This run uses the IHP SG13G2 PDK with a modified .lib file. The gates' delay, capacitance and power values were changed, so the results differ from those of the original IHP SG13G2. The other PDK files (.lef, .gds, wire RC) are unchanged.

## src/rtl/fpu_buf_pkg.sv

```systemverilog
// Shared types and constants for the FPU result buffer.
// The entry struct is the unit stored per FIFO slot.
package fpu_buf_pkg;

    localparam int ENTRY_RES_W  = 32;
    localparam int ENTRY_FFLG_W = 5;
    localparam int ENTRY_IFLG_W = 3;
    localparam int ENTRY_USER_W = 4;

    typedef struct packed {
        logic [ENTRY_RES_W-1:0]  result;
        logic [ENTRY_FFLG_W-1:0] fflags;
        logic [ENTRY_IFLG_W-1:0] iflags;
        logic [ENTRY_USER_W-1:0] user;
        logic                    error;
    } fpu_res_entry_t;

    localparam int                    DROP_CNT_W   = 8;
    localparam logic [DROP_CNT_W-1:0] DROP_CNT_MAX = 8'd255;

endpackage

```

## src/rtl/fpu_res_fifo_mem.sv

```systemverilog
// Register array with one synchronous write port and one asynchronous read port.
// Contents are deliberately left unreset.
module fpu_res_fifo_mem #(
    parameter int DEPTH = 8,
    parameter int WIDTH = 45
) (
    input  logic                     clk,
    input  logic                     wr_en,
    input  logic [$clog2(DEPTH)-1:0] wr_addr,
    input  logic [WIDTH-1:0]         wr_data,
    input  logic [$clog2(DEPTH)-1:0] rd_addr,
    output logic [WIDTH-1:0]         rd_data
);

    logic [WIDTH-1:0] mem [DEPTH];

    always_ff @(posedge clk) begin
        if (wr_en) begin
            mem[wr_addr] <= wr_data;
        end
    end

    assign rd_data = mem[rd_addr];

endmodule

```

## src/rtl/fpu_result_buffer.sv

```systemverilog
// Output FIFO behind the FPU: converts stall-based flow control into a valid/ready
// stream, raises stall early enough to absorb in-flight results, and counts drops.
module fpu_result_buffer
    import fpu_buf_pkg::*;
#(
    parameter int DEPTH  = 8,
    parameter int SKID   = 3,
    parameter int RES_W  = 32,
    parameter int FFLG_W = 5,
    parameter int IFLG_W = 3,
    parameter int USER_W = 4
) (
    input  logic                       clk,
    input  logic                       rst_n,
    input  logic                       fpu_valid_o,
    input  logic [RES_W-1:0]           fpu_result_o,
    input  logic [FFLG_W-1:0]          fpu_fflags_o,
    input  logic [IFLG_W-1:0]          fpu_iflags_o,
    input  logic [USER_W-1:0]          fpu_user_o,
    input  logic                       fpu_error_o,
    output logic                       fpu_stall_i,
    input  logic                       flush_i,
    output logic                       out_valid,
    input  logic                       out_ready,
    output logic [RES_W-1:0]           out_result,
    output logic [FFLG_W-1:0]          out_fflags,
    output logic [IFLG_W-1:0]          out_iflags,
    output logic [USER_W-1:0]          out_user,
    output logic                       out_error,
    output logic [$clog2(DEPTH):0]     count_o,
    output logic                       overflow_o,
    output logic [DROP_CNT_W-1:0]      drop_cnt_o
);

    localparam int PTR_W = $clog2(DEPTH);
    localparam int CNT_W = PTR_W + 1;
    localparam logic [CNT_W-1:0] FULL_CNT  = CNT_W'(DEPTH);
    localparam logic [CNT_W-1:0] STALL_TH  = CNT_W'(DEPTH - SKID);

    logic [PTR_W-1:0] wr_ptr;
    logic [PTR_W-1:0] rd_ptr;
    logic [CNT_W-1:0] count;
    logic [CNT_W-1:0] count_next;
    logic             push;
    logic             pop;
    logic             full;
    logic             wr_en;
    logic             drop;
    fpu_res_entry_t   wr_entry;
    fpu_res_entry_t   rd_entry;

    assign push  = fpu_valid_o;
    assign pop   = out_valid && out_ready;
    assign full  = (count == FULL_CNT);
    // A full FIFO still accepts a beat when the head retires on the same edge.
    assign wr_en = push && (!full || pop);
    assign drop  = push && full && !pop;

    always_comb begin
        count_next = count;
        case ({wr_en, pop})
            2'b10:   count_next = count + 1'b1;
            2'b01:   count_next = count - 1'b1;
            default: count_next = count;
        endcase
    end

    always_comb begin
        wr_entry        = '0;
        wr_entry.result = fpu_result_o;
        wr_entry.fflags = fpu_fflags_o;
        wr_entry.iflags = fpu_iflags_o;
        wr_entry.user   = fpu_user_o;
        wr_entry.error  = fpu_error_o;
    end

    fpu_res_fifo_mem #(
        .DEPTH (DEPTH),
        .WIDTH ($bits(fpu_res_entry_t))
    ) u_mem (
        .clk     (clk),
        .wr_en   (wr_en && !flush_i),
        .wr_addr (wr_ptr),
        .wr_data (wr_entry),
        .rd_addr (rd_ptr),
        .rd_data (rd_entry)
    );

    always_ff @(posedge clk or negedge rst_n) begin
        if (!rst_n) begin
            wr_ptr      <= '0;
            rd_ptr      <= '0;
            count       <= '0;
            fpu_stall_i <= 1'b0;
            overflow_o  <= 1'b0;
            drop_cnt_o  <= '0;
        end else if (flush_i) begin
            wr_ptr      <= '0;
            rd_ptr      <= '0;
            count       <= '0;
            fpu_stall_i <= 1'b0;
            overflow_o  <= 1'b0;
            drop_cnt_o  <= '0;
        end else begin
            if (wr_en) begin
                wr_ptr <= wr_ptr + 1'b1;
            end
            if (pop) begin
                rd_ptr <= rd_ptr + 1'b1;
            end
            count       <= count_next;
            fpu_stall_i <= (count_next >= STALL_TH);
            if (drop) begin
                overflow_o <= 1'b1;
                if (drop_cnt_o != DROP_CNT_MAX) begin
                    drop_cnt_o <= drop_cnt_o + 1'b1;
                end
            end
        end
    end

    assign count_o    = count;
    assign out_valid  = (count != '0);
    assign out_result = out_valid ? rd_entry.result : '0;
    assign out_fflags = out_valid ? rd_entry.fflags : '0;
    assign out_iflags = out_valid ? rd_entry.iflags : '0;
    assign out_user   = out_valid ? rd_entry.user   : '0;
    assign out_error  = out_valid ? rd_entry.error  : 1'b0;

endmodule

```

## config.mk

```make
export PLATFORM = ihp-sg13g2
export DESIGN_NAME = fpu_result_buffer
export DESIGN_NICKNAME = d
export VERILOG_FILES = /design/src/rtl/fpu_buf_pkg.sv /design/src/rtl/fpu_res_fifo_mem.sv /design/src/rtl/fpu_result_buffer.sv
export SDC_FILE = /design/constraint.sdc
export NUM_CORES = 1
export LEC_CHECK = 0
export BUFFER_PORTS_ARGS = -buffer_cell sg13g2_buf_2
export CORE_ASPECT_RATIO = 1.4
export CORE_MARGIN = 24
export CORE_UTILIZATION = 43
export CTS_BUF_LIST = sg13g2_buf_4 sg13g2_buf_8
export CTS_CLUSTER_SIZE = 8
export DETAILED_ROUTE_END_ITERATION = 8
export LIB_FILES = /design/modified/sg13g2_stdcell_typ_1p20V_25C.lib
export RECOVER_POWER = 100
export SLEW_MARGIN = 20
export SYNTH_ARGS = -nofsm -noshare
export SYNTH_HDL_FRONTEND = slang
export SYNTH_SLANG_ARGS = --single-unit
export TNS_END_PERCENT = 10
```

## constraint.sdc

```tcl
create_clock -name clk -period 1.34 [get_ports clk]
set_input_delay 0.201 -clock clk [delete_from_list [all_inputs] [get_ports clk]]
set_output_delay 0.201 -clock clk [all_outputs]
set_load 0.01 [all_outputs]
```

## ihp-sg13g2_excerpts/config.mk

```make
# Some lines of ihp-sg13g2/config.mk
# A value set with ?= is a default, which the design's own settings replace.
export DONT_USE_CELLS += \
sg13g2_lgcp_1 \
sg13g2_sighold \
sg13g2_slgcp_1 \
sg13g2_dfrbp_2
export IO_PLACER_V ?= Metal2
export IO_PLACER_H ?= Metal3
export MIN_ROUTING_LAYER    ?= Metal2
export MAX_ROUTING_LAYER    ?= Metal5
```

## ihp-sg13g2_excerpts/tech.lef

```lef
# Some lines of ihp-sg13g2/lef/sg13g2_tech.lef
LAYER Metal1
  TYPE ROUTING ;
  DIRECTION HORIZONTAL ;
  PITCH 0.42 ;
  WIDTH 0.16 ;
END Metal1
LAYER Metal2
  TYPE ROUTING ;
  DIRECTION VERTICAL ;
  PITCH 0.48 ;
  WIDTH 0.20 ;
END Metal2
LAYER Metal3
  TYPE ROUTING ;
  DIRECTION HORIZONTAL ;
  PITCH 0.42 ;
  WIDTH 0.20 ;
END Metal3
LAYER Metal4
  TYPE ROUTING ;
  DIRECTION VERTICAL ;
  PITCH 0.48 ;
  WIDTH 0.20 ;
END Metal4
LAYER Metal5
  TYPE ROUTING ;
  DIRECTION HORIZONTAL ;
  PITCH 0.42 ;
  WIDTH 0.20 ;
END Metal5
# Some lines of ihp-sg13g2/lef/sg13g2_stdcell.lef
SITE CoreSite
  CLASS CORE ;
  SIZE 0.48 BY 3.78 ;
END CoreSite
```

## ihp-sg13g2_excerpts/setRC.tcl

```tcl
# Some lines of ihp-sg13g2/setRC.tcl
# Resistance in kohm and capacitance in pF, per um of wire. Final timing uses extracted values instead.
set_layer_rc -layer Metal2 -resistance 2.53519E-03 -capacitance 1.69121E-04
set_layer_rc -layer Metal3 -resistance 1.54329E-03 -capacitance 1.82832E-04
set_layer_rc -layer Metal4 -resistance 6.31424E-04 -capacitance 1.66454E-04
set_layer_rc -layer Metal5 -resistance 6.84051E-04 -capacitance 8.57431E-05
set_wire_rc -signal -resistance 2.07259E-03 -capacitance 1.73072E-04
set_wire_rc -clock -resistance 2.48603E-03 -capacitance 1.44812E-04
```

## ihp-sg13g2_excerpts/modified/cells.lib

```liberty
/* modified .lib: these are not the original PDK's values */
/* Excerpt of the modified library that the flow read. It holds, for a selection of cell families,
   the type with the most total area after synthesis of the first run. It also covers part of the
   worst setup path after layout of the first run. Some of that path's arcs have their delay table,
   with only the index points near the path's slews and loads. Where several tables fit an arc's
   edges, the slowest sets its delay; tables that set no delay on this path are left out. The other
   tables are samples, cut to their first index points. Everything else is left out. */
/* /design/modified/sg13g2_stdcell_typ_1p20V_25C.lib (modified) */
library (sg13g2_stdcell_typ_1p20V_25C) {
  delay_model : table_lookup;
  capacitive_load_unit (1,pf);
  leakage_power_unit : "1pW";
  time_unit : "1ns";
  voltage_unit : "1V";
  nom_voltage : 1.2;
  power_lut_template (POWER_7x7ds1) {
    variable_1 : input_transition_time;
    variable_2 : total_output_net_capacitance;
  }
  lu_table_template (TIMING_DELAY_7x7ds1) {
    variable_1 : input_net_transition;
    variable_2 : total_output_net_capacitance;
  }
  power_lut_template (passive_POWER_7x1ds1) {
    variable_1 : input_transition_time;
  }
  cell (sg13g2_a21oi_1) {
    area : 9.072;
    cell_leakage_power : 43.5013;
    pin (Y) {
      direction : "output";
      function : "!((A1*A2)+B1)";
      timing () {
        related_pin : "A1";
        timing_sense : negative_unate;
        timing_type : combinational;
        cell_rise (TIMING_DELAY_7x7ds1) {
          index_1 ("0.0186, 0.0966, 0.174");
          index_2 ("0.001, 0.0234, 0.039");
          values ( \
            "0.0384664, 0.146536, 0.220364", \
            "0.0595712, 0.173153, 0.247328", \
            "0.071124, 0.195531, 0.270649" \
          );
        }
      }
    }
    pin (A1) {
      direction : "input";
      capacitance : 0.00244128;
      rise_capacitance : 0.0024186;
      fall_capacitance : 0.00246396;
    }
    pin (A2) {
      direction : "input";
      capacitance : 0.00247009;
      rise_capacitance : 0.00250761;
      fall_capacitance : 0.00243256;
    }
    pin (B1) {
      direction : "input";
      capacitance : 0.00233141;
      rise_capacitance : 0.00238853;
      fall_capacitance : 0.00227431;
    }
  }
  cell (sg13g2_and4_1) {
    area : 14.5152;
    cell_leakage_power : 118.489;
    pin (X) {
      direction : "output";
      function : "(A*B*C*D)";
      timing () {
        related_pin : "A";
        timing_sense : positive_unate;
        timing_type : combinational;
        cell_rise (TIMING_DELAY_7x7ds1) {
          index_1 ("0.0186, 0.0966");
          index_2 ("0.001, 0.0234");
          values ( \
            "0.0637185, 0.110124", \
            "0.0805616, 0.127351" \
          );
        }
      }
    }
    pin (A) {
      direction : "input";
      capacitance : 0.00229868;
      rise_capacitance : 0.00228571;
      fall_capacitance : 0.00231165;
    }
    pin (B) {
      direction : "input";
      capacitance : 0.00242092;
      rise_capacitance : 0.00245435;
      fall_capacitance : 0.00238747;
    }
    pin (C) {
      direction : "input";
      capacitance : 0.00241645;
      rise_capacitance : 0.00245892;
      fall_capacitance : 0.00237399;
    }
    pin (D) {
      direction : "input";
      capacitance : 0.00242418;
      rise_capacitance : 0.0024758;
      fall_capacitance : 0.00237254;
    }
  }
  cell (sg13g2_buf_16) {
    area : 45.36;
    cell_leakage_power : 720.403;
    pin (X) {
      direction : "output";
      function : "A";
      internal_power () {
        related_pin : "A";
        rise_power (POWER_7x7ds1) {
          index_1 ("0.0186, 0.0966, 0.174");
          index_2 ("0.001, 0.3744");
          values ( \
            "0.0468784, 0.0521679", \
            "0.0461412, 0.0498126", \
            "0.0468922, 0.049008" \
          );
        }
      }
    }
    pin (A) {
      direction : "input";
      capacitance : 0.0177319;
      rise_capacitance : 0.0180292;
      fall_capacitance : 0.0174346;
    }
  }
  cell (sg13g2_buf_2) {
    area : 9.072;
    pin (X) {
      direction : "output";
      function : "A";
      timing () {
        related_pin : "A";
        timing_sense : positive_unate;
        timing_type : combinational;
        cell_rise (TIMING_DELAY_7x7ds1) {
          index_1 ("0.174, 0.3294");
          index_2 ("0.0468, 0.078");
          values ( \
            "0.118066, 0.145212", \
            "0.142425, 0.169129" \
          );
        }
      }
    }
    pin (A) {
      direction : "input";
      capacitance : 0.00272403;
      rise_capacitance : 0.00276952;
      fall_capacitance : 0.00267854;
    }
  }
  cell (sg13g2_dfrbpq_1) {
    area : 48.9888;
    cell_leakage_power : 316.52;
    pin (Q) {
      direction : "output";
      function : "IQ";
      timing () {
        related_pin : "CLK";
        timing_sense : non_unate;
        timing_type : rising_edge;
        cell_fall (TIMING_DELAY_7x7ds1) {
          index_1 ("0.0186, 0.0966, 0.174");
          index_2 ("0.001, 0.0234");
          values ( \
            "0.157371, 0.2133", \
            "0.195732, 0.25179", \
            "0.221521, 0.277549" \
          );
        }
      }
    }
    pin (CLK) {
      direction : "input";
      capacitance : 0.00246502;
      rise_capacitance : 0.00264272;
      fall_capacitance : 0.00225769;
      internal_power () {
        rise_power (passive_POWER_7x1ds1) {
          index_1 ("0.0186, 0.0966");
          values ( \
            "0.0121515, 0.0117266" \
          );
        }
      }
    }
    pin (D) {
      direction : "input";
      capacitance : 0.00126346;
      rise_capacitance : 0.00125448;
      fall_capacitance : 0.00127245;
    }
    pin (RESET_B) {
      direction : "input";
      capacitance : 0.00452713;
      rise_capacitance : 0.00453597;
      fall_capacitance : 0.00451976;
    }
    ff (IQ,IQN) {
      clear : "RESET_B'";
      clocked_on : "CLK";
      next_state : "D";
    }
  }
  cell (sg13g2_inv_1) {
    area : 5.4432;
    cell_leakage_power : 24.5712;
    pin (Y) {
      direction : "output";
      function : "!(A)";
      timing () {
        related_pin : "A";
        timing_sense : negative_unate;
        timing_type : combinational;
        cell_rise (TIMING_DELAY_7x7ds1) {
          index_1 ("0.0186, 0.0966");
          index_2 ("0.001, 0.0234");
          values ( \
            "0.0146009, 0.0602768", \
            "0.0282817, 0.0904391" \
          );
        }
      }
    }
    pin (A) {
      direction : "input";
      capacitance : 0.00335492;
      rise_capacitance : 0.00341546;
      fall_capacitance : 0.00329438;
    }
  }
  cell (sg13g2_mux2_1) {
    area : 18.144;
    cell_leakage_power : 96.0722;
    pin (X) {
      direction : "output";
      function : "(!S*A0)+(S*A1)";
      timing () {
        related_pin : "S";
        timing_sense : negative_unate;
        timing_type : combinational;
        when : "(A0 * !A1)";
        cell_fall (TIMING_DELAY_7x7ds1) {
          index_1 ("0.0186, 0.0966");
          index_2 ("0.001, 0.0234");
          values ( \
            "0.131677, 0.19445", \
            "0.163392, 0.226097" \
          );
        }
      }
      internal_power () {
        related_pin : "S";
        rise_power (POWER_7x7ds1) {
          index_1 ("0.0186, 0.0966");
          index_2 ("0.001, 0.0234, 0.039");
          values ( \
            "0.0058999, 0.00614729, 0.00616517", \
            "0.00584053, 0.00607537, 0.00611333" \
          );
        }
      }
    }
    pin (A0) {
      direction : "input";
      capacitance : 0.00283616;
      rise_capacitance : 0.00287947;
      fall_capacitance : 0.00279284;
    }
    pin (A1) {
      direction : "input";
      capacitance : 0.0029423;
      rise_capacitance : 0.00298544;
      fall_capacitance : 0.00289917;
    }
    pin (S) {
      direction : "input";
      capacitance : 0.00515132;
      rise_capacitance : 0.00519852;
      fall_capacitance : 0.00510411;
    }
  }
  cell (sg13g2_nand2b_1) {
    area : 9.072;
    cell_leakage_power : 59.1643;
    pin (Y) {
      direction : "output";
      function : "!(!A_N*B)";
    }
    pin (A_N) {
      direction : "input";
      capacitance : 0.00242155;
      rise_capacitance : 0.00245387;
      fall_capacitance : 0.00238924;
    }
    pin (B) {
      direction : "input";
      capacitance : 0.0032674;
      rise_capacitance : 0.00339521;
      fall_capacitance : 0.0031396;
    }
  }
  cell (sg13g2_nand3_1) {
    area : 9.072;
    pin (Y) {
      direction : "output";
      function : "!(A*B*C)";
      timing () {
        related_pin : "B";
        timing_sense : negative_unate;
        timing_type : combinational;
        cell_rise (TIMING_DELAY_7x7ds1) {
          index_1 ("0.0186, 0.0966, 0.174");
          index_2 ("0.001, 0.0234");
          values ( \
            "0.0242205, 0.0763381", \
            "0.0467785, 0.111867", \
            "0.0591468, 0.140552" \
          );
        }
      }
    }
    pin (A) {
      direction : "input";
      capacitance : 0.00311015;
      rise_capacitance : 0.003149;
      fall_capacitance : 0.0030713;
    }
    pin (B) {
      direction : "input";
      capacitance : 0.00325025;
      rise_capacitance : 0.0033641;
      fall_capacitance : 0.0031364;
    }
    pin (C) {
      direction : "input";
      capacitance : 0.0032175;
      rise_capacitance : 0.00334827;
      fall_capacitance : 0.00308674;
    }
  }
  cell (sg13g2_nor2_1) {
    area : 7.2576;
    cell_leakage_power : 43.9495;
    pin (Y) {
      direction : "output";
      function : "!(A+B)";
      timing () {
        related_pin : "B";
        timing_sense : negative_unate;
        timing_type : combinational;
        cell_fall (TIMING_DELAY_7x7ds1) {
          index_1 ("0.174, 0.3294");
          index_2 ("0.001, 0.0234, 0.039");
          values ( \
            "0.0403623, 0.114076, 0.146659", \
            "0.0509632, 0.152114, 0.194106" \
          );
        }
      }
    }
    pin (A) {
      direction : "input";
      capacitance : 0.00316231;
      rise_capacitance : 0.00313267;
      fall_capacitance : 0.00319195;
    }
    pin (B) {
      direction : "input";
      capacitance : 0.00303582;
      rise_capacitance : 0.00311248;
      fall_capacitance : 0.00295915;
    }
  }
  cell (sg13g2_o21ai_1) {
    area : 9.072;
    cell_leakage_power : 48.1232;
    pin (Y) {
      direction : "output";
      function : "!((A1+A2)*B1)";
      timing () {
        related_pin : "A2";
        timing_sense : negative_unate;
        timing_type : combinational;
        cell_rise (TIMING_DELAY_7x7ds1) {
          index_1 ("0.0186, 0.0966");
          index_2 ("0.001, 0.0234, 0.039");
          values ( \
            "0.0450325, 0.1666, 0.249277", \
            "0.067681, 0.194034, 0.276981" \
          );
        }
      }
    }
    pin (A1) {
      direction : "input";
      capacitance : 0.00296696;
      rise_capacitance : 0.00304848;
      fall_capacitance : 0.00288545;
    }
    pin (A2) {
      direction : "input";
      capacitance : 0.00293973;
      rise_capacitance : 0.00310424;
      fall_capacitance : 0.00277522;
    }
    pin (B1) {
      direction : "input";
      capacitance : 0.00282447;
      rise_capacitance : 0.00290367;
      fall_capacitance : 0.00274528;
    }
  }
  cell (sg13g2_or3_1) {
    area : 12.7008;
    cell_leakage_power : 48.7692;
    pin (X) {
      direction : "output";
      function : "(A+B+C)";
      timing () {
        related_pin : "C";
        timing_sense : positive_unate;
        timing_type : combinational;
        cell_fall (TIMING_DELAY_7x7ds1) {
          index_1 ("0.0186, 0.0966");
          index_2 ("0.001, 0.0234");
          values ( \
            "0.0765952, 0.127405", \
            "0.0960874, 0.14734" \
          );
        }
      }
    }
    pin (A) {
      direction : "input";
      capacitance : 0.0028796;
      rise_capacitance : 0.00289134;
      fall_capacitance : 0.00286786;
    }
    pin (B) {
      direction : "input";
      capacitance : 0.00280567;
      rise_capacitance : 0.00284646;
      fall_capacitance : 0.00276488;
    }
    pin (C) {
      direction : "input";
      capacitance : 0.00266742;
      rise_capacitance : 0.00277432;
      fall_capacitance : 0.00256053;
    }
  }
  cell (sg13g2_tiehi) {
    area : 7.2576;
    cell_leakage_power : 28.4524;
    pin (L_HI) {
      direction : "output";
      function : "1";
    }
  }
  cell (sg13g2_xor2_1) {
    area : 14.5152;
    cell_leakage_power : 120.131;
    pin (X) {
      direction : "output";
      function : "(A^B)";
      timing () {
        related_pin : "A";
        timing_sense : non_unate;
        timing_type : combinational;
        cell_rise (TIMING_DELAY_7x7ds1) {
          index_1 ("0.0186, 0.0966");
          index_2 ("0.001, 0.0234");
          values ( \
            "0.0428701, 0.139187", \
            "0.0637579, 0.16335" \
          );
        }
      }
    }
    pin (A) {
      direction : "input";
      capacitance : 0.00511329;
      rise_capacitance : 0.00517415;
      fall_capacitance : 0.00505242;
    }
    pin (B) {
      direction : "input";
      capacitance : 0.00457069;
      rise_capacitance : 0.00464293;
      fall_capacitance : 0.00449846;
    }
  }
}
```

The following results are with the modified .lib, not the original.
-- The excerpt's cells in the synthesized netlist of the first run
- instances and area (library cell ; count ; total area (um2)):
    dfrbpq_1 ; 380 ; 18615.7
    mux2_1 ; 362 ; 6568.1
    buf_16 ; 17 ; 771.1
    a21oi_1 ; 51 ; 462.7
    nand2b_1 ; 50 ; 453.6
    nor2_1 ; 21 ; 152.4
    nand3_1 ; 13 ; 117.9
    buf_2 ; 12 ; 108.9
    xor2_1 ; 6 ; 87.1
    o21ai_1 ; 8 ; 72.6
    and4_1 ; 2 ; 29.0
    inv_1 ; 5 ; 27.2
    or3_1 ; 2 ; 25.4
    tiehi ; 1 ; 7.3
    other types (19) ; 285 ; 5421.4
    all cells ; 1215 ; 32920.4

-- Slew, load and delay along the final worst setup path of the first run
Extracted parasitics: loads include the wires, and delays are computed at the effective capacitance, not at the whole load.
- path kind: register to register
- launch clock arrival: 0.1788 ns
- arcs (library cell ; pins ; transitions ; input wire delay (ns) ; slew at the input (ns) ; fanout ; output load (pF) ; arc delay (ns)):
    dfrbpq_1 ; CLK -> Q ; rise -> fall ; 0.0000 ; 0.0201 ; 5 ; 0.0184 ; 0.2014
    or3_1 ; C -> X ; fall -> fall ; 0.0002 ; 0.0656 ; 1 ; 0.0057 ; 0.0990
    o21ai_1 ; A2 -> Y ; fall -> rise ; 0.0001 ; 0.0280 ; 4 ; 0.0224 ; 0.1643
    nor2_1 ; B -> Y ; rise -> fall ; 0.0006 ; 0.1905 ; 5 ; 0.0217 ; 0.1121
    nand3_1 ; B -> Y ; fall -> rise ; 0.0002 ; 0.0876 ; 2 ; 0.0168 ; 0.0890
    buf_1 ; A -> X ; rise -> rise ; 0.0001 ; 0.0751 ; 8 ; 0.0725 ; 0.1697
    buf_2 ; A -> X ; rise -> rise ; 0.0033 ; 0.1846 ; 6 ; 0.0489 ; 0.1211
    mux2_1 ; S -> X ; rise -> fall ; 0.0012 ; 0.0666 ; 1 ; 0.0050 ; 0.1624
- arrival: 1.3034 ns
- data required time: 1.3944 ns
- path slack: 0.0910 ns

The following results are with the modified .lib, not the original.
==> metrics.md, run 1 <==
| Metric | Value |
|---|---|
| Status | `finished, final reports clean` |
| Residual DRC count | `0` |
| CTS Hold Buffers Added | `0` |
| Area leader, netlist | `dfrbpq_1` |
| Reg2Reg Depth | `7` |
| Min-delay worst type | `in -> reg` |
| Critical setup path kind | `reg -> reg` |
| Routed len/inst | `around 32 um` |
| Fin cells | `approximately 1800` |
| CTS tree | `built` |
| CP Launch Type | `flop` |
| Post-Syn Area | `around 33000 um^2` |
| Most common cell in the netlist | `dfrbpq_1` |
| Warnings from Yosys | `1` |
| Critical path arrival | `approximately 1300 ps` |
| Crit share post-route | `0.9321` |
| #FFs+latches synth | `380` |
| Share of cells above drive strength 1 | `0.1067` |
| Place WS | `between 90 and 100 ps` |
| Cells after Synth | `roughly 1200` |
| Synth area leaders | `dfrbpq_1, mux2_1, mux4_1` |
| Die ar. | `roughly 110000 um^2` |
| Net count, final | `between 1500 and 2000` |
| Post-layout minimum cycle time | `around 1200 ps` |
| Die Ht | `about 380 um` |
| Placed Instances | `about 1700` |
| Reg2Reg Setup Slack | `approximately 91 ps` |
| CTS Root Buffer Type | `buf_8` |
| Initial antenna violation count | `0` |
| Synth Area per Inst | `27.10 um^2` |
| Initial DRC Count | `342` |
| Least-Margin Pin Slew | `roughly 260 ps` |
| Total Routing Usage GR | `0.06890` |
| Power Density | `703.1 nW/um^2` |
| Unique masters post-synth | `33` |
| Clock sink count | `380` |
| Layout area overhead | `13.10%` |
| Dpl hpwl | `between 40 and 50 mm` |
| VDD IR max | `8.777 mV` |
| Via Count | `around 10000` |
| Worst Setup End Kind | `flop` |
| Clk buf depth | `3` |
| CTS Buf Count | `57` |
| Final setup viols | `0` |
| Hold depth | `2` |
| Antenna cells | `0` |
| Clock skew | `approximately 3.7 ps` |
| Vias in the first global route | `11389` |
| Io pins | `110` |
| Clock latency at the later pin of the worst-skew pair | `~180 ps` |
| Core region area | `around 75000 um^2` |
| Final GP Congestion | `just over 0.5` |
| H-tree level count | `3` |
| Final setup margin | `90.99 ps` |
| Fin. Hold Viols | `0` |
| Worst EP required | `between 1000 and 1500 ps` |
| Largest net degree at the start of global routing | `9` |
| Max-Cap Viols | `0` |
| Post-route antenna net violation count | `0` |
| Worst hold slack | `222.2 ps` |
| Tapcell count | `0` |
| GRT overflow | `0` |
| Seq/Total Area, Yosys | `0.5655` |
| F_max | `0.8006 GHz` |
| Lkg Pwr | `roughly 1300 nW` |
| Setup TNS | `0 ps` |
| First-pass GRT wire length | `around 85 mm` |
| # Post-CTS Setup Buffers | `0` |
| Vias per cell | `between 5 and 6` |
| Max-fanout violation count | `0` |
| RSZ-0062 raised after global routing | `false` |
| Drt pass-1 iters | `4` |
| Routed WL | `about 56 mm` |
| Worst-path clk slew | `approximately 20 ps` |
| Die X | `roughly 280 um` |
| Initial Utilization | `0.4383` |
| Final Slew Violations | `0` |
| Row cnt | `85` |
| Largest fanout on the critical path | `8` |
| Main synth FF type | `dfrbpq_1` |
| Filler cell count | `4049` |
| Buffers added on ports | `around 110` |
| Fin util | `0.4957` |
| Post-synth top cells | `dfrbpq_1, mux2_1, mux4_1, buf_1, a21oi_1` |
| Top cell type's share of synthesized area | `0.5655` |
| Worst rel slew slack | `0.8951` |
[per-layer routing]
metal,wire [um],part of all wire,vias up,global-route usage
Metal3,26120,0.46,65,0.1168
Metal4,566,0.010,2,0
Metal1,-,-,5515,-
Metal5,6,0.00011,-,0
Metal2,29550,0.53,4595,0.1631
[timing repair]
item,CTS,global route
endpoints found under the setup margin,4,20
gates resized for setup,2,9
gates cloned,0,0
[where the power goes]
group	total [mW]	switching [mW]	internal, mW
clock network	4.72	2.67	2.05
logic	1.93	0.921	1.01
registers	19.5	0.494	19.0
total	26.2	4.09	22.1
[cell type report]
| type | instances | area (um^2) | area share |
|---|---|---|---|
| Sequential cell | 380 | 18620 | 0.5000 |
| Tie cell | 360 | 2613 | 0.07018 |
| Inverter | 5 | 27.22 | 0.0007310 |
| Clock buffer | 58 | 1368 | 0.03674 |
| Multi-Input combinational cell | 696 | 12230 | 0.3286 |
| Timing Repair Buffer | 263 | 2373 | 0.06374 |
[through the flow]
step | area [um^2] | total power, mW
after floorplan | 35530 | 20.93
after global placement | 35990 | 21.52
after detailed placement | 35990 | 21.59
after CTS | 37360 | 26.35
after global routing | 37230 | 27.01
final | 37230 | 26.18
[layout by cell type, fill, tap and decap left out, types with 3 or more instances in the layout]
master and count:
inv_1 5, xnor2_1 3, nor4_1 4, a21oi_1 51
buf_8 70, buf_2 100, and2_1 3, buf_1 139
nor2_1 22, nand4_1 5, nand3_1 13, dfrbpq_1 379
tiehi 360, nor3_1 7, nor4_2 3, nand2_1 49
nand2b_1 50, buf_4 12, xor2_1 6, mux2_1 362
mux4_1 90, o21ai_1 8, nor2b_1 6
[critical path, stage by stage, from the launching register on]
cell and delay (ps):
dfrbpq_1 200, or3_1 100, o21ai_1 160, nor2_1 110
nand3_1 90, buf_1 170, buf_2 120, mux2_1 160
[logic make-up after synthesis]
group                  synth area share
buffers and inverters           0.06195
multiplexers                     0.3037
AND/OR/NAND/NOR                 0.04740
other                         0.0002205
flip-flops                       0.5655
AO/OA/AOI/OAI                   0.01730
XOR/XNOR                       0.003968
[state kept, by name, indices dropped and copies added (netlist names)]
register	cells
wr_ptr	3
rd_ptr	3
overflow_o	1
fpu_stall_i	1
drop_cnt_o	8
u_mem.mem	360
count_o	4
[path summary, 6_finish.rpt]
kind | endpoint | startpoint
worst max register to register | u_mem.mem[3][44]$_DFFE_PP_ | count_o[2]$_DFF_PN0_
worst min-delay path | u_mem.mem[1][25]$_DFFE_PP_ | fpu_result_o[12]
worst min register to register | overflow_o$_DFFE_PN0P_ | overflow_o$_DFFE_PN0P_
worst max-delay path | u_mem.mem[3][44]$_DFFE_PP_ | count_o[2]$_DFF_PN0_
max in group asynchronous | fpu_stall_i$_DFF_PN0_ | rst_n
min in group asynchronous | drop_cnt_o[7]$_DFFE_PN0P_ | rst_n
Power figures use the tool's default switching activity.
==> inputs of run 2 (changes only) <==
BUFFER_PORTS_ARGS = -buffer_cell sg13g2_buf_4   (was -buffer_cell sg13g2_buf_2)
The following results are with the modified .lib, not the original.
==> run 2 against run 1 <==
Cell count unchanged; clock power is essentially flat; register-to-register slack lost 20 ps; die area unchanged; critical endpoint is now u_mem.mem[5][35]$_DFFE_PP_; worst setup slack worse by 16 ps; critical path depth stayed put; routed wire length is 1.2% lower; critical path type unchanged.
==> metrics.md, run 2 (same netlist as run 1, synthesis figures left out) <==
| Metric | Value |
|---|---|
| Status | `finished, final reports clean` |
| Max-Cap Viols | `0` |
| Reg2Reg Setup Slack | `~75 ps` |
| Worst Setup End Kind | `flop` |
| Initial Utilization | `0.4383` |
| Worst hold slack | `between 100 and 150 ps` |
| Routed WL | `about 56 mm` |
| Residual DRC count | `0` |
| Layout area overhead | `15.07%` |
| Commonest non-fill, non-tap cell in the layout | `dfrbpq_1` |
| Power Density | `between 600 and 700 nW/um^2` |
| Largest net degree at the start of global routing | `9` |
| Post-route antenna net violation count | `0` |
| Die X | `around 280 um` |
| Total Routing Usage GR | `0.06875` |
| Clock skew | `a little under 4 ps` |
| Core region area | `between 70000 and 80000 um^2` |
| VDD IR max | `between 6 and 7 mV` |
| Post-route cell area | `~38000 um^2` |
| Fin. Hold Viols | `0` |
| Crit share post-route | `0.9438` |
| H-tree level count | `3` |
| Lkg Pwr | `roughly 1300 nW` |
| Largest register FFs | `between 300 and 400` |
| Routed len/inst | `31.53 um` |
| GRT overflow | `0` |
| Tapcell count | `0` |
| Dpl cell area | `36620 um^2` |
| CP Launch Type | `flop` |
| Die ar. | `around 110000 um^2` |
| Least-Margin Pin Slew | `262.0 ps` |
| Initial DRC Count | `roughly 370` |
| Via Count | `between 10000 and 15000` |
| Share of cells above drive strength 1 | `0.1192` |
| Final setup viols | `0` |
| Largest fanout on the critical path | `8` |
| F_max | `about 0.79 GHz` |
| Vias per cell | `between 5 and 6` |
| Max-fanout violation count | `0` |
| Most frequent cells in the layout | `dfrbpq_1, mux2_1, tiehi` |
| Final Slew Violations | `0` |
| Net count, final | `1813` |
| Dpl hpwl | `41.56 mm` |
| Reg2Reg Depth | `7` |
| Buffers added on ports | `~110` |
| Fin util | `0.5044` |
| Vias in the first global route | `roughly 12000` |
| Row cnt | `85` |
| Critical setup path kind | `reg -> reg` |
| Worst EP required | `~1400 ps` |
| CTS tree | `built` |
| First-pass GRT wire length | `roughly 85 mm` |
| Setup TNS | `0 ps` |
| Min-delay worst type | `in -> reg` |
| Hold depth | `2` |
| Largest reg by FF count | `u_mem.mem` |
| CTS Buf Count | `57` |
| Clock sink count | `380` |
| RSZ-0062 raised after global routing | `false` |
| Worst Hold Endpoint | `wr_ptr[1]$_DFFE_PN0P_` |
| Critical path arrival | `between 1000 and 1500 ps` |
| Final GP Congestion | `0.5146` |
| Clock latency at the later pin of the worst-skew pair | `roughly 180 ps` |
| Initial antenna violation count | `0` |
| Io pins | `110` |
| RR Endpoint | `u_mem.mem[5][35]$_DFFE_PP_` |
| Hold Path Origin | `flush_i` |
| Worst rel slew slack | `0.8955` |
| Worst-path clk slew | `~20 ps` |
| Die Ht | `375.4 um` |
| Post-layout minimum cycle time | `1265 ps` |
| Drt pass-1 iters | `4` |
| CTS Root Buffer Type | `buf_8` |
| Clk buf depth | `3` |
| Critical R2R Launch | `count_o[0]$_DFF_PN0_` |
| Antenna cells | `0` |
==> run 2: per-layer routing <==
metal,vias up,track usage,wire (um)
Metal5,-,0,0
Metal1,5506,-,-
Metal2,4686,0.1623,28910
Metal4,0,0,500
Metal3,78,0.1169,26160
==> run 2: power breakdown <==
| group | switching [mW] | internal, mW | total (mW) |
|---|---|---|---|
| combinational | 0.926 | 1.08 | 2.00 |
| sequential | 0.492 | 19.0 | 19.5 |
| clock | 2.69 | 2.05 | 4.74 |
==> run 2: repair_timing <==
action                                  4_1_cts  5_1_grt
hold buffers                                  0        0
endpoints found under the setup margin        2       21
gates resized for setup                       2       11
setup buffers                                 0        0
==> run 2: area by class of cell <==
class	count	area, um^2
Multi-Input combinational cell	696	12250
Fill cell	4010	37230
Timing Repair Buffer	263	3006
Sequential cell	380	18620
Tie cell	360	2613
Clock buffer	58	1368
Inverter	5	27.22
==> run 2: worst max-delay path by stage <==
stage	startpoint	to	slack, ps	cells past startpoint
global placement	out_ready	u_mem.mem[0][20]$_DFFE_PP_	140	8
finish	count_o[0]$_DFF_PN0_	u_mem.mem[5][35]$_DFFE_PP_	80	7
CTS	rd_ptr[0]$_DFFE_PN0P_	out_user[3]	20	7
detailed placement	out_ready	u_mem.mem[3][5]$_DFFE_PP_	120	8
global route	rd_ptr[0]$_DFFE_PN0P_	out_result[27]	0.3	7
floorplan	count_o[0]$_DFF_PN0_	u_mem.mem[0][10]$_DFFE_PP_	320	7
==> run 2: worst max-delay path, cell delays in order, from the launching register on <==
cell and delay [ps]:
dfrbpq_1 190, nand2b_1 120, o21ai_1 210, nor2_2 90, nand3_1 80, buf_8 70, buf_1 170, mux2_1 200
==> run 2: metrics by stage <==
stage          total power, mW  setup WS, ps  instances
4_1_cts                  26.40         15.95       1762
3_3_place_gp             21.58         135.1       1704
5_1_grt                  27.08        0.2728       1762
6_report                 26.27         75.35       1762
3_5_place_dp             21.65         116.4       1704
2_1_floorplan            20.93         316.8       1574
==> inputs of run 3 (changes only) <==
REMOVE_ABC_BUFFERS = 1   (was not set)
The following results are with the modified .lib, not the original.
==> run 3 against run 2 <==
Die area unchanged; hold slack better by 34 ps; cell count down 0.45%; worst setup slack better by 30 ps; maximum frequency up 2.4%; largest cell class unchanged; critical path type is now reg -> out; critical endpoint is now out_fflags[4]; design area down 0.36%; utilization down 0.18 points; power up 0.14%; clock skew up 1.6 ps; routed wire length up 1.8%; highest routed layer unchanged.
==> metrics.md, run 3 (same netlist as run 1, synthesis figures left out) <==
| Metric | Value |
|---|---|
| Initial antenna violation count | `0` |
| Post-route antenna net violation count | `0` |
| GRT overflow | `0` |
| Worst-path clk slew | `20 ps` |
| Share of cells above drive strength 1 | `0.1197` |
| Core region area | `between 70000 and 80000 um^2` |
| Row cnt | `85` |
| Max-fanout violation count | `0` |
| Die Ht | `375.4 um` |
| Clock latency at the later pin of the worst-skew pair | `around 180 ps` |
| CP Launch Type | `flop` |
| Min-delay worst type | `in -> reg` |
| Reg2Reg Depth | `8` |
| Drt pass-1 iters | `4` |
| Lkg Pwr | `about 1300 nW` |
| Worst rel slew slack | `0.8956` |
| WP buf/inv | `4` |
| Clock sink count | `380` |
| F_max | `0.8100 GHz` |
| Fin util | `0.5025` |
| Antenna cells | `0` |
| Crit path cell chain | `buf_8 -> buf_2 -> buf_4 -> mux4_1 -> nand2_1 -> a21oi_1 -> buf_4` |
| Largest net degree at the start of global routing | `9` |
| RR Endpoint | `u_mem.mem[0][21]$_DFFE_PP_` |
| Initial DRC Count | `around 310` |
| Reg2Reg Setup Slack | `approximately 110 ps` |
| Tapcell count | `0` |
| Least-Margin Pin Slew | `261.7 ps` |
| Status | `finished, final reports clean` |
| Vias in the first global route | `roughly 11000` |
| Placed Instances | `approximately 1700` |
| Via Count | `~10000` |
| Io pins | `110` |
| CP delay by family, top | `buffers and inverters` |
| VDD IR max | `roughly 14 mV` |
| CTS tree | `built` |
| Initial Utilization | `0.4383` |
| Final GP Congestion | `about 0.5` |
| Total Routing Usage GR | `0.06966` |
| Crit share post-route | `0.9213` |
| Vias per cell | `between 5 and 6` |
| Critical setup path kind | `reg -> out` |
| Filler cell count | `around 4000` |
| Routed len/inst | `32.24 um` |
| Largest reg by FF count | `u_mem.mem` |
| Post-layout minimum cycle time | `between 1000 and 1500 ps` |
| Final Slew Violations | `0` |
| H-tree level count | `3` |
| Worst Setup EP | `out_fflags[4]` |
| RSZ-0062 raised after global routing | `false` |
| Clk buf depth | `3` |
| Layout area overhead | `14.66%` |
| Total power | `around 26 mW` |
| CTS Root Buffer Type | `buf_8` |
| Final setup viols | `0` |
| Critical path arrival | `~1000 ps` |
| Worst path most repeated cell | `buf_4` |
| First-pass GRT wire length | `slightly below 90 mm` |
| Crit path depth | `7` |
| Dpl cell area | `36510 um^2` |
| Largest register FFs | `360` |
| Worst hold slack | `between 150 and 200 ps` |
| Worst EP required | `1140 ps` |
| Critical R2R Launch | `count_o[0]$_DFF_PN0_` |
| CTS Buf Count | `57` |
| CTS Hold Buffers Added | `0` |
| Max-Cap Viols | `0` |
| Critical Path Start | `rd_ptr[0]$_DFFE_PN0P_` |
| Fin cells | `~1800` |
| Routed wl Metal4 | `approximately 410 um` |
| Die ar. | `roughly 110000 um^2` |
| Clock skew | `between 5 and 6 ps` |
| Top routing layer used | `Metal4` |
| Net count, final | `around 1800` |
| Die X | `281.9 um` |
| Worst Setup End Kind | `output pin` |
| Dpl hpwl | `roughly 42 mm` |
| Most frequent cells in the layout | `dfrbpq_1, mux2_1, tiehi` |
| Routed WL | `56.55 mm` |
| WL Metal3 | `25.52 mm` |
| Fin. Hold Viols | `0` |
| Peak per-stage delay on the critical path | `roughly 240 ps` |
| Commonest non-fill, non-tap cell in the layout | `dfrbpq_1` |
| Power Density | `roughly 700 nW/um^2` |
| CP max stage cell | `mux4_1` |
| Buffers added on ports | `between 100 and 150` |
| Metal2 Wirelength | `30.63 mm` |
| Largest fanout on the critical path | `8` |
| Residual DRC count | `0` |
| Post-route cell area | `approximately 38000 um^2` |
[run 3: cell types whose count changed in the layout (fill, tap and decap cells not counted), sizes merged]
cell | previous run | this run
dlygate4sd1 | 6 | 1
buf | 309 | 307
dlygate4sd2 | 6 | 5
[run 3: layout make-up]
| class | instances | area [um^2] | share of cell area |
|---|---|---|---|
| inverters | 5 | 27.22 | 0.0007210 |
| multi-input cells | 696 | 12240 | 0.3244 |
| clock buffers | 58 | 1368 | 0.03624 |
| flip-flops and latches | 380 | 18620 | 0.4932 |
| repair buffers | 255 | 2878 | 0.07624 |
| tie cells | 360 | 2613 | 0.06922 |
[run 3: worst min-delay path by stage]
stage	startpoint	end	slack [ps]	cells past startpoint
6_report	flush_i	count_o[3]$_DFF_PN0_	170	2
5_1_grt	flush_i	count_o[3]$_DFF_PN0_	130	2
4_1_cts	flush_i	count_o[3]$_DFF_PN0_	140	2
3_5_place_dp	wr_ptr[0]$_DFFE_PN0P_	wr_ptr[0]$_DFFE_PN0P_	270	2
3_3_place_gp	wr_ptr[0]$_DFFE_PN0P_	wr_ptr[0]$_DFFE_PN0P_	280	2
2_1_floorplan	flush_i	count_o[0]$_DFF_PN0_	250	1
[run 3: layer usage]
metal / GRT usage / vias to the layer above
Metal5: 0 / -
Metal4: 0.00003997 / 0
Metal3: 0.1148 / 67
Metal2: 0.1689 / 4713
Metal1: - / 5498
[run 3: what timing repair did]
action | CTS | global route
gates cloned | 0 | 0
setup buffers | 3 | 0
gates resized for setup | 0 | 14
pin swaps | 1 | 0
endpoints found under the setup margin | 3 | 45
[run 3: metrics by stage]
stage	setup slack [ps]	TNS, ps
3_5_place_dp	-17.36	-97.41
4_1_cts	6.181	0
2_1_floorplan	-2361	-422890
6_report	105.4	0
3_3_place_gp	-19.09	-141.9
5_1_grt	7.933	0
[run 3: where the power goes]
part           total [mW]  internal, mW  switching, mW
clock network        4.76          2.05           2.71
registers            19.5          19.0          0.491
logic                2.02          1.07          0.945
total                26.3          22.2           4.15
[run 3: worst reg2reg max path, delay by kind of cell (launching register included)]
kind / cells / stage delay [ps]
simple gates: 3 / 360
compound gates: 1 / 90
flops: 1 / 180
buf+inv: 3 / 330
mux: 1 / 150
